===== src/rtl/pipe_addsub_if.sv =====
// Operand/result handshake bundle for pipe_addsub: the master drives operands and
// consumer ready, the slave (the unit) returns results, overflow status and occupancy.
interface pipe_addsub_if #(
  parameter int W  = 10,
  parameter int CW = 8
);
  logic          in_valid;
  logic          in_ready;
  logic [1:0]    op;
  logic [W-1:0]  a;
  logic [W-1:0]  b;
  logic          out_valid;
  logic          out_ready;
  logic [W-1:0]  y;
  logic          ovf;
  logic          ovf_clr;
  logic [CW-1:0] ovf_cnt;
  logic          busy;

  modport master (
    output in_valid, op, a, b, out_ready, ovf_clr,
    input  in_ready, out_valid, y, ovf, ovf_cnt, busy
  );

  modport slave (
    input  in_valid, op, a, b, out_ready, ovf_clr,
    output in_ready, out_valid, y, ovf, ovf_cnt, busy
  );
endinterface


===== src/rtl/pipe_addsub.sv =====
// Wrap/saturating add-sub, DEPTH-stage pipeline, results in order DEPTH cycles after acceptance.
// A single global enable freezes every stage while the last one holds an unaccepted result.
module pipe_addsub #(
  parameter int W     = 10,
  parameter int DEPTH = 2,
  parameter int CW    = 8
) (
  input  logic         clk,
  input  logic         rst,
  pipe_addsub_if.slave bus
);

  localparam logic [CW-1:0] CNT_MAX = '1;

  logic         w_en;
  logic         w_xfer;
  logic [W:0]   w_sum;
  logic [W:0]   w_dif;
  logic [W-1:0] w_res;
  logic         w_ovf;

  logic [DEPTH-1:0] r_vld;
  logic [DEPTH-1:0] r_ovf;
  logic [W-1:0]     r_res [DEPTH];
  logic [CW-1:0]    r_cnt;

  // Zero-extended operands make the top bit the carry for add and the borrow for sub.
  always_comb begin
    w_sum = {1'b0, bus.a} + {1'b0, bus.b};
    w_dif = {1'b0, bus.a} - {1'b0, bus.b};
    w_ovf = bus.op[0] ? w_dif[W] : w_sum[W];
    w_res = bus.op[0] ? w_dif[W-1:0] : w_sum[W-1:0];
    if (bus.op[1] && w_ovf) begin
      w_res = bus.op[0] ? '0 : '1;
    end
  end

  assign w_en   = !r_vld[DEPTH-1] || bus.out_ready;
  assign w_xfer = r_vld[DEPTH-1] && bus.out_ready;

  always_ff @(posedge clk or posedge rst) begin
    if (rst) begin
      r_vld <= '0;
      r_ovf <= '0;
      for (int i = 0; i < DEPTH; i++) begin
        r_res[i] <= '0;
      end
    end else if (w_en) begin
      r_vld[0] <= bus.in_valid;
      r_ovf[0] <= w_ovf;
      r_res[0] <= w_res;
      for (int i = 1; i < DEPTH; i++) begin
        r_vld[i] <= r_vld[i-1];
        r_ovf[i] <= r_ovf[i-1];
        r_res[i] <= r_res[i-1];
      end
    end
  end

  // Clear wins over a coincident overflow delivery; that event is dropped.
  always_ff @(posedge clk or posedge rst) begin
    if (rst) begin
      r_cnt <= '0;
    end else if (bus.ovf_clr) begin
      r_cnt <= '0;
    end else if (w_xfer && r_ovf[DEPTH-1] && (r_cnt != CNT_MAX)) begin
      r_cnt <= r_cnt + 1'b1;
    end
  end

  assign bus.in_ready  = w_en;
  assign bus.out_valid = r_vld[DEPTH-1];
  assign bus.y         = r_res[DEPTH-1];
  assign bus.ovf       = r_ovf[DEPTH-1];
  assign bus.ovf_cnt   = r_cnt;
  assign bus.busy      = |r_vld;

endmodule

===== src/flat_wrapper.sv =====
// flat-port wrapper written by rule: the top's interface ports become plain ports
module pipe_addsub_flat 
#(
  parameter int W     = 10,
  parameter int DEPTH = 2,
  parameter int CW    = 8
)
  (clk, rst, bus_in_valid, bus_op, bus_a, bus_b, bus_out_ready, bus_ovf_clr, bus_in_ready, bus_out_valid, bus_y, bus_ovf, bus_ovf_cnt, bus_busy);
  pipe_addsub_if #(.W(W), .CW(CW)) bus_i ();
  input  logic clk;
  input  logic rst;
  input wire logic [$bits(bus_i.in_valid)-1:0] bus_in_valid;
  input wire logic [$bits(bus_i.op)-1:0] bus_op;
  input wire logic [$bits(bus_i.a)-1:0] bus_a;
  input wire logic [$bits(bus_i.b)-1:0] bus_b;
  input wire logic [$bits(bus_i.out_ready)-1:0] bus_out_ready;
  input wire logic [$bits(bus_i.ovf_clr)-1:0] bus_ovf_clr;
  output wire logic [$bits(bus_i.in_ready)-1:0] bus_in_ready;
  output wire logic [$bits(bus_i.out_valid)-1:0] bus_out_valid;
  output wire logic [$bits(bus_i.y)-1:0] bus_y;
  output wire logic [$bits(bus_i.ovf)-1:0] bus_ovf;
  output wire logic [$bits(bus_i.ovf_cnt)-1:0] bus_ovf_cnt;
  output wire logic [$bits(bus_i.busy)-1:0] bus_busy;
  assign bus_i.in_valid = bus_in_valid;
  assign bus_i.op = bus_op;
  assign bus_i.a = bus_a;
  assign bus_i.b = bus_b;
  assign bus_i.out_ready = bus_out_ready;
  assign bus_i.ovf_clr = bus_ovf_clr;
  assign bus_in_ready = bus_i.in_ready;
  assign bus_out_valid = bus_i.out_valid;
  assign bus_y = bus_i.y;
  assign bus_ovf = bus_i.ovf;
  assign bus_ovf_cnt = bus_i.ovf_cnt;
  assign bus_busy = bus_i.busy;
  pipe_addsub #(.W(W), .DEPTH(DEPTH), .CW(CW)) u_core (.clk(clk), .rst(rst), .bus(bus_i));
endmodule

===== config.mk =====
export PLATFORM = asap7
export DESIGN_NAME = pipe_addsub_flat
export DESIGN_NICKNAME = d
export VERILOG_FILES = /design/src/rtl/pipe_addsub_if.sv /design/src/rtl/pipe_addsub.sv /design/src/flat_wrapper.sv
export SDC_FILE = /design/constraint.sdc
export NUM_CORES = 1
export LEC_CHECK = 0
export ABC_CLOCK_PERIOD_IN_PS = 890
export BUFFER_PORTS_ARGS = -buffer_cell BUFx2_ASAP7_75t_R
export CAP_MARGIN = 40
export CORE_MARGIN = 1.2
export CORE_UTILIZATION = 62
export CORNER = WC
export CTS_CLUSTER_DIAMETER = 20
export DETAILED_ROUTE_END_ITERATION = 6
export PLACE_DENSITY = 0.92
export SLEW_MARGIN = 20
export SYNTH_ARGS = -nofsm -noshare
export SYNTH_HDL_FRONTEND = slang
export SYNTH_SLANG_ARGS = --single-unit

===== constraint.sdc =====
# times in ps, capacitances in fF
create_clock -name clk -period 890 [get_ports clk]
set_clock_uncertainty 10 [all_clocks]
set_input_delay 44.5 -clock clk [delete_from_list [all_inputs] [get_ports clk]]
set_output_delay 44.5 -clock clk [all_outputs]
set_load 0.5 [all_outputs]

==> results of run 1 <==
routing by layer:
layer | GRT usage, % | up-vias | part of all wire (%)
M1 | - | 1097 | -
M2 | 18.5 | 1519 | 34
M3 | 17.5 | 162 | 51
M4 | 2.22 | 26 | 9.6
M5 | 3.37 | 0 | 4.3
M6 | 0 | 0 | 0
M7 | 0 | - | 0
state kept, by name (all words and copies together), names as in the netlist:
| signal | flops |
|---|---|
| u_core.bus.y | 10 |
| u_core.r_res | 10 |
| u_core.bus.ovf_cnt | 8 |
| u_core.r_ovf | 2 |
| u_core.r_vld | 2 |
cell families (layout without fill, tap and decap cells):
group / count (synthesis) / in the layout / synth area share [%]
compound gates: 90 / 90 / 28.1
simple gates: 77 / 77 / 18.4
buf+inv: 66 / 106 / 9.35
flops: 32 / 32 / 31.8
xor+xnor: 20 / 20 / 8.47
fa+ha+maj: 10 / 10 / 3.82
other cells: 1 / 32 / 0.115
stage by stage:
step | cell area [sq um] | total power, mW | instances
after detailed placement | 43.1 | 0.0864 | 409
after global placement | 43.1 | 0.0854 | 409
after floorplan | 39.6 | 0.0791 | 327
after CTS | 44.1 | 0.107 | 421
after global routing | 44.3 | 0.111 | 423
final | 44.3 | 0.107 | 423
critical path: cells and delay by family, from the launching register on:
kind          cells  cell delay, ps
simple gates      6             327
buf+inv           1              16
xor+xnor          1              57
flops             1             121
power by group:
part           switching (mW)  total (mW)  internal, mW
Sequential            0.00445      0.0412        0.0367
Combinational          0.0212      0.0450        0.0235
Clock                  0.0121      0.0211       0.00902
cell type report:
class / instances / area, sq um / area share, %
inverter: 44 / 1.95 / 4.41
timing repair buffer: 54 / 4.02 / 9.08
clock inverter: 2 / 0.160 / 0.362
tap: 56 / 1.63 / 3.68
tie: 32 / 1.40 / 3.16
clock buffer: 6 / 0.569 / 1.28
multi-input combinational: 197 / 22.5 / 50.7
sequential: 32 / 12.1 / 27.4
cell usage in the layout (no fill, tap or decap), types with 2 or more instances in the layout:
cell type / count
XNOR2x2: 15
OA211x2: 9
TIEHIx1: 32
OR2x2: 2
OR4x1: 3
XNOR2x1: 2
OR5x1: 2
AOI22x1: 9
MAJx2: 8
INVx2: 2
XOR2x2: 3
AOI221x1: 2
AO221x2: 2
BUFx2: 57
AOI21x1: 2
FAx1: 2
AO21x1: 17
OA21x2: 25
AND3x1: 9
OAI21x1: 11
AOI211x1: 4
OR3x1: 7
INVx1: 42
NAND2x1: 23
AND2x2: 19
DFFASRHQNx1: 32
AO221x1: 4
NOR2x1: 8
final timing paths:
| check | from | to | slack, ps |
|---|---|---|---|
| worst max-delay path | u_core.bus.ovf_cnt[3] | u_core.bus.ovf_cnt[4] | 337 |
| worst min-delay path | bus_op[1] | u_core.r_res[13] | 3 |
| worst max register to register | u_core.bus.ovf_cnt[3] | u_core.bus.ovf_cnt[4] | 337 |
| worst min register to register | u_core.r_res[18] | u_core.r_res[18] | 76 |
| max in group asynchronous | rst | u_core.r_res[19] | 792 |
| min in group asynchronous | rst | u_core.bus.ovf_cnt[6] | 23 |
==> impl_metrics.tcl, run 1 <==
set metrics [dict create \
    cp_data_required_time_ps 938 \
    critPathMaxStageDelay_ps 121 \
    synth_ff_type "DFFASRHQNx1" \
    fill_cells 283 \
    cts_hold_buf 4 \
    grt_pass1_vias 2605 \
    dp_slack_ps 315 \
    synth_async_sr_flop_share_pct 100 \
    grt_setup_unrepaired "false" \
    place.gp.congestion 0.530 \
    post_cts.repair.setup_buffers 0 \
    reg2reg_depth 8 \
    core-area_sq_um 58.8 \
    io_pins 49 \
    synth-seq-area-share_pct 31.8 \
    syn2layout_area_growth_pct 16.0 \
    dp_hpwl_um 543 \
    grt_usage_pct 8.53 \
    p_leak_nw 409 \
    clkTransAtPathRegs_ps 51 \
    slew_headroom_pct 36.8 \
    ys_seq_elements 32 \
    antennaDiodeCount 0 \
    insertion_delay_ps 77 \
    yosysMostFrequentCell "INVx1" \
    finalHoldViolCount 0 \
    cts.sinks 32 \
    hold_ws_ps 3.44 \
    dieHeight_um 10.2 \
    die_w_um 10.2 \
    setup_viol 0 \
    post-synth-top-area-cell "DFFASRHQNx1" \
    timing.final.ws_setup_ps 337 \
    antenna_left 0 \
    slowest_stage "DFFASRHQNx1" \
    start_util_pct 65.0 \
    wl_per_cell_um 1.64 \
    cp_cell_sequence "OR5x1 -> OR4x1 -> INVx1 -> OR4x1 -> OR3x1 -> OR3x1 -> XNOR2x2 -> NOR2x1" \
    ys_top_cells_by_count "INVx1 (44), DFFASRHQNx1 (32), OA21x2 (25)" \
    yosys_warnings 1 \
    route.detailed.drc 0 \
    drtPass1Iterations 4 \
    wl_um 695 \
    dieArea_sq_um 105 \
    crit_path_end_kind "register" \
    power_density_nw_per_um2 2420 \
    numCtsBuffers 5 \
    finalCriticalPeriod_ps 553 \
    avgSynthCellArea_sq_um 0.129 \
    arrival_ps 601 \
    synth.distinct_cells 37 \
    vias_per_cell 6.63 \
    hp-class "in -> reg" \
    m4WireLength_um 67 \
    root_buffer "BUFx2" \
    crit_type "reg -> reg" \
    cts_resized 0 \
    routed-wl-m3_um 357 \
    drt_iter0_markers 49 \
    final_nets 395 \
    grt-ovfl-total 0 \
    yosysTopAreaCellShare_pct 31.8 \
    min_period_over_period_pct 62.1 \
    vdd_drop_max_uv 702 \
    rows 28 \
    synth_cells 296 \
    tightest_slew_ps 202 \
    grt_pass1_wl_mm 1.14 \
    final_util_pct 75.4 \
    cts_buffer_depth 2 \
    wl_m2_um 239 \
    slew_viol_final 0 \
    io_buffers 48 \
    synthTopCellsByArea "DFFASRHQNx1 (32%), OA21x2 (6.7%), XNOR2x2 (6.3%)" \
    outcome "finished, final reports clean" \
    num_vias 2804 \
    cap_viol_max_count 0 \
    critPathMaxFanout 5 \
    htreeDepth 2 \
    grt_max_degree 33 \
    cp-start-kind "register" \
    netlist_area_sq_um 38.2 \
    cts_tree "done" \
    drive_gt1_share_pct 41.4 \
    min_path_cells 3 \
    maxClockFrequency_mhz 1810 \
    tns_ps 0 \
]
Power figures use the tool's default switching activity.
==> inputs of run 2 (changes only) <==
--- a/config.mk
+++ b/config.mk
@@ -5,15 +5,15 @@
 export SDC_FILE = /design/constraint.sdc
 export NUM_CORES = 1
 export LEC_CHECK = 0
-export ABC_CLOCK_PERIOD_IN_PS = 890
+export ABC_CLOCK_PERIOD_IN_PS = 445
 export BUFFER_PORTS_ARGS = -buffer_cell BUFx2_ASAP7_75t_R
 export CAP_MARGIN = 40
 export CORE_MARGIN = 1.2
-export CORE_UTILIZATION = 62
+export CORE_UTILIZATION = 52
 export CORNER = WC
 export CTS_CLUSTER_DIAMETER = 20
 export DETAILED_ROUTE_END_ITERATION = 6
-export PLACE_DENSITY = 0.92
+export PLACE_DENSITY = 0.83
 export SLEW_MARGIN = 20
 export SYNTH_ARGS = -nofsm -noshare
 export SYNTH_HDL_FRONTEND = slang
==> constraint.sdc (replaced) <==
# times in ps, capacitances in fF
create_clock -name clk -period 445 [get_ports clk]
set_clock_uncertainty 10 [all_clocks]
set_input_delay 22.25 -clock clk [delete_from_list [all_inputs] [get_ports clk]]
set_output_delay 22.25 -clock clk [all_outputs]
set_load 0.5 [all_outputs]
==> run 2 against run 1 <==
- the flow now finishes with violations (negative setup slack)
- die area up 15%
- cell count up 10%
- via count up 4.0%
- setup slack worse by 350 ps
- non-clock buffer count up 38
- utilization down 8.2 points
- largest cell class unchanged
- clock power up 140%
==> impl_metrics.tcl, run 2 (same netlist as run 1, synthesis figures left out) <==
set metrics [dict create \
    p_leak_nw 461 \
    wl_per_cell_um 1.48 \
    vdd_drop_max_uv 1390 \
    critPathMaxFanout 2 \
    layout_common_cells "BUFx2 (96), INVx1 (40), DFFASRHQNx1 (32), TIEHIx1 (32), OA21x2 (25)" \
    antenna_left 0 \
    slew_headroom_pct 36.8 \
    core-area_sq_um 71.0 \
    multi_input_area_sq_um 22.5 \
    route.detailed.drc 0 \
    final_nets 433 \
    tightest_slew_ps 202 \
    insertion_delay_ps 74 \
    grt_pass1_wl_mm 1.16 \
    cts_buffer_depth 2 \
    crit_path_end_kind "register" \
    critPathTopFamily "simple AND/OR/NAND/NOR gates" \
    dp_slack_ps -39.6 \
    drive_gt1_share_pct 47.4 \
    final_common_cell "BUFx2" \
    rows 31 \
    crit_type "reg -> reg" \
    maxClockFrequency_mhz 2180 \
    grt_usage_pct 7.11 \
    grt_setup_unrepaired "true" \
    power_density_nw_per_um2 4770 \
    cts_tree "done" \
    die_w_um 11.0 \
    syn2layout_area_growth_pct 24.8 \
    clkTransAtPathRegs_ps 46 \
    finalCriticalPeriod_ps 458 \
    dp_hpwl_um 573 \
    timing.final.ws_setup_ps -13.1 \
    io_pins 49 \
    wl_um 693 \
    dieHeight_um 11.0 \
    seq_area_sq_um 12.1 \
    drtPass1Iterations 4 \
    path_buf_inv 1 \
    failed_checks "negative setup slack" \
    grt-ovfl-total 0 \
    power_uw 227 \
    grt_max_degree 33 \
    hold_ws_ps 5.06 \
    dieArea_sq_um 120 \
    cp-start-kind "register" \
    antennaDiodeCount 0 \
    hp-class "in -> async" \
    finalHoldViolCount 0 \
    grt_pass1_vias 2736 \
    cts.sinks 32 \
    critPathMaxStageDelay_ps 101 \
    arrival_ps 500 \
    root_buffer "BUFx2" \
    cp_data_required_time_ps 487 \
    cp_cell_sequence "OR5x1 -> OR4x1 -> INVx1 -> OR4x1 -> OR3x1 -> OR3x1 -> XNOR2x2 -> NOR2x1" \
    numCtsBuffers 5 \
    drt_iter0_markers 81 \
    place.gp.congestion 0.537 \
    cap_viol_max_count 0 \
    num_vias 2916 \
    min_period_over_period_pct 103 \
    setup_viol 3 \
    htreeDepth 2 \
    outcome "complete, but fails checks" \
    final_util_pct 67.2 \
    io_buffers 48 \
    fill_cells 365 \
    vias_per_cell 6.24 \
    slew_viol_final 0 \
    start_util_pct 53.8 \
    slowest_stage "DFFASRHQNx1" \
]
[run 2: worst paths after layout]
path	start	end	slack, ps	depth (start not counted)
worst min register to register	u_core.r_res[17]	u_core.r_res[17]	76	1
worst max-delay path	u_core.bus.ovf_cnt[1]	u_core.bus.ovf_cnt[4]	-13	8
worst max register to register	u_core.bus.ovf_cnt[1]	u_core.bus.ovf_cnt[4]	-13	8
worst min-delay path	rst	u_core.bus.y[7]	5	3
max in group asynchronous	rst	u_core.r_res[15]	365	3
min in group clk	bus_op[0]	u_core.r_res[11]	6	3
[run 2: routing by layer]
layer  wire length (um)  share of wire (%)  vias to the layer above  global-route usage, %
M1                    -                  -                     1174                      -
M2                  270                 39                     1596                   15.6
M3                  343                 49                      125                   14.5
M4                   54                7.8                       21                   1.94
M5                   24                3.5                        0                   2.45
M6                    0                  0                        0                      0
M7                    0                  0                        -                      0
[run 2: final cells by class]
cell class	count	area share (%)
tap	62	3.79
sequential	32	25.5
clock buffer	8	1.99
timing repair buffer	92	14.2
tie	32	2.94
multi-input combinational	197	47.2
inverter	44	4.44
[run 2: through the flow]
step	setup TNS [ps]	std cells	instance area, sq um
after global placement	-307	446	45.7
final	-26.2	467	47.7
after detailed placement	-388	446	45.7
after floorplan	-125	327	39.8
after CTS	-17.7	463	47.3
after global routing	-51.3	467	47.7
[run 2: what timing repair did]
item,4_1_cts,5_1_grt
setup endpoints to repair,5,4
resized for setup,0,1
setup buffers,2,4
hold buffers,7,0
endpoints found under the hold margin,42,0
pin swaps,5,4
[run 2: worst min-delay path, cell delays in order]
cell and delay (ps):
BUFx2 23, BUFx2 28, INVx2 76
[run 2: power by group]
group | switching [mW] | total (mW) | internal, mW
combinational | 0.0440 | 0.0951 | 0.0507
clock | 0.0210 | 0.0505 | 0.0295
sequential | 0.00813 | 0.0817 | 0.0735
==> inputs of run 3 (changes only) <==
--- a/config.mk
+++ b/config.mk
@@ -5,15 +5,16 @@
 export SDC_FILE = /design/constraint.sdc
 export NUM_CORES = 1
 export LEC_CHECK = 0
-export ABC_CLOCK_PERIOD_IN_PS = 445
+export ABC_CLOCK_PERIOD_IN_PS = 460
 export BUFFER_PORTS_ARGS = -buffer_cell BUFx2_ASAP7_75t_R
 export CAP_MARGIN = 40
 export CORE_MARGIN = 1.2
-export CORE_UTILIZATION = 52
+export CORE_UTILIZATION = 58
 export CORNER = WC
 export CTS_CLUSTER_DIAMETER = 20
 export DETAILED_ROUTE_END_ITERATION = 6
-export PLACE_DENSITY = 0.83
+export PLACE_DENSITY = 0.87
+export REMOVE_ABC_BUFFERS = 1
 export SLEW_MARGIN = 20
 export SYNTH_ARGS = -nofsm -noshare
 export SYNTH_HDL_FRONTEND = slang
==> constraint.sdc (replaced) <==
# times in ps, capacitances in fF
create_clock -name clk -period 460 [get_ports clk]
set_clock_uncertainty 10 [all_clocks]
set_input_delay 23 -clock clk [delete_from_list [all_inputs] [get_ports clk]]
set_output_delay 23 -clock clk [all_outputs]
set_load 0.5 [all_outputs]
==> run 3 against run 2 <==
- the flow still finishes with violations (negative setup slack)
- via count up 0.34%
- total power down 7.9%
- non-clock buffer count down 3
- critical path depth unchanged
- sequential power down 3.1%
- setup slack better by 12 ps
==> impl_metrics.tcl, run 3 (same netlist as run 1, synthesis figures left out) <==
set metrics [dict create \
    io_buffers 48 \
    power_uw 209 \
    reg2reg_setup_slack_ps -0.7 \
    place.gp.congestion 0.545 \
    dp_slack_ps -24.3 \
    cts_tree "done" \
    tightest_slew_ps 213 \
    io_pins 49 \
    drt_iter0_markers 87 \
    crit_path_end_kind "register" \
    timing.final.ws_setup_ps -0.660 \
    clkTransAtPathRegs_ps 50 \
    root_buffer "BUFx2" \
    vdd_drop_max_uv 1160 \
    crit_type "reg -> reg" \
    reg2reg_to "u_core.bus.ovf_cnt[4]" \
    hold_ws_ps 6.40 \
    postPlaceCellArea_sq_um 45.3 \
    dpl.cell_count 441 \
    core-area_sq_um 63.0 \
    cap_viol_max_count 0 \
    grt_busiest_layer "M3" \
    wl_um 706 \
    outcome "complete, but fails checks" \
    grt_pass1_vias 2830 \
    grt-ovfl-total 0 \
    setup_viol 1 \
    final_nets 430 \
    layout_common_cells "BUFx2 (92), INVx1 (42), DFFASRHQNx1 (32), TIEHIx1 (32), OA21x2 (25)" \
    vias_per_cell 6.36 \
    drtPass1Iterations 4 \
    stdcell_area_sq_um 46.9 \
    start_util_pct 60.6 \
    insertion_delay_ps 75 \
    hp-class "in -> async" \
    final_common_cell "BUFx2" \
    antenna_left 0 \
    drive_gt1_share_pct 46.5 \
    reg2reg_depth 8 \
    r2r-start "u_core.bus.ovf_cnt[2]" \
    finalHoldViolCount 0 \
    die_w_um 10.5 \
    cts_buffer_depth 2 \
    power_density_nw_per_um2 4470 \
    stdcell_count 460 \
    num_vias 2926 \
    dp_hpwl_um 570 \
    grt_pass1_wl_mm 1.20 \
    rows 29 \
    failed_checks "negative setup slack" \
    slew_viol_final 0 \
    antennaDiodeCount 0 \
    grt_setup_unrepaired "true" \
    final_util_pct 74.4 \
    gr-usage-m2_pct 16.7 \
    min_period_over_period_pct 100 \
    maxClockFrequency_mhz 2170 \
    grt_usage_pct 8.07 \
    grt_max_degree 33 \
    htreeDepth 2 \
    cp_data_required_time_ps 500 \
    arrival_ps 501 \
    m4_usage_pct 1.97 \
    route.detailed.drc 0 \
    cp-start-kind "register" \
    wl_per_cell_um 1.53 \
    dieHeight_um 10.5 \
    p_leak_nw 448 \
    numCtsBuffers 5 \
    dieArea_sq_um 111 \
    cts.sinks 32 \
    syn2layout_area_growth_pct 22.7 \
    slew_headroom_pct 33.6 \
    tns_ps -0.660 \
    finalCriticalPeriod_ps 461 \
    use_m3_pct 17.5 \
    critPathMaxFanout 2 \
    fill_cells 337 \
]
[run 3: cell type report]
class | instances | area (sq um) | area share (%)
clock buffer | 7 | 0.642 | 1.37
clock inverter | 1 | 0.0729 | 0.156
timing repair buffer | 89 | 6.53 | 13.9
tie | 32 | 1.40 | 2.99
tap | 58 | 1.69 | 3.61
multi-input combinational | 197 | 22.5 | 47.9
sequential | 32 | 12.1 | 25.9
inverter | 44 | 1.95 | 4.17
[run 3: how the worst max path moves through the flow]
stage	slack [ps]	end	depth (start not counted)	start
3_5_place_dp	-24	u_core.r_res[16]	11	bus_a[0]
6_report	-0.7	u_core.bus.ovf_cnt[4]	8	u_core.bus.ovf_cnt[2]
2_1_floorplan	-137	u_core.r_res[10]	5	u_core.r_vld[1]
5_1_grt	-11	u_core.bus.ovf_cnt[4]	8	u_core.bus.ovf_cnt[2]
3_3_place_gp	-19	u_core.r_res[16]	11	bus_a[0]
4_1_cts	5	u_core.bus.ovf_cnt[2]	8	u_core.bus.ovf_cnt[4]
[run 3: worst max-delay path, cell delays in order (launching register included)]
cell and delay (ps):
DFFASRHQNx1 104, OR5x1 81, OR4x1 57, INVx1 19, OR4x1 32, OR3x1 31, OR3x1 32, XNOR2x2 57
NOR2x1 17
[run 3: repair_timing]
| action | in CTS | in global routing |
|---|---|---|
| gates resized for setup | 0 | 1 |
| setup buffers | 0 | 2 |
| hold endpoints to repair | 43 | 0 |
| endpoints found under the setup margin | 2 | 2 |
| pin swaps | 5 | 2 |
| hold buffers | 9 | 0 |
[run 3: power breakdown]
part           leakage, nW  internal, mW  switching (mW)
clock network         11.0        0.0181          0.0208
registers             76.6        0.0711         0.00809
logic                  360        0.0485          0.0424
total                  448         0.138          0.0712
[run 3: routing by layer]
layer | part of all wire (%) | vias up | wire [um]
M7 | 0 | - | 0
M1 | - | 1166 | -
M2 | 35 | 1604 | 248
M3 | 54 | 132 | 380
M4 | 7.1 | 24 | 50
M5 | 3.8 | 0 | 27
M6 | 0 | 0 | 0
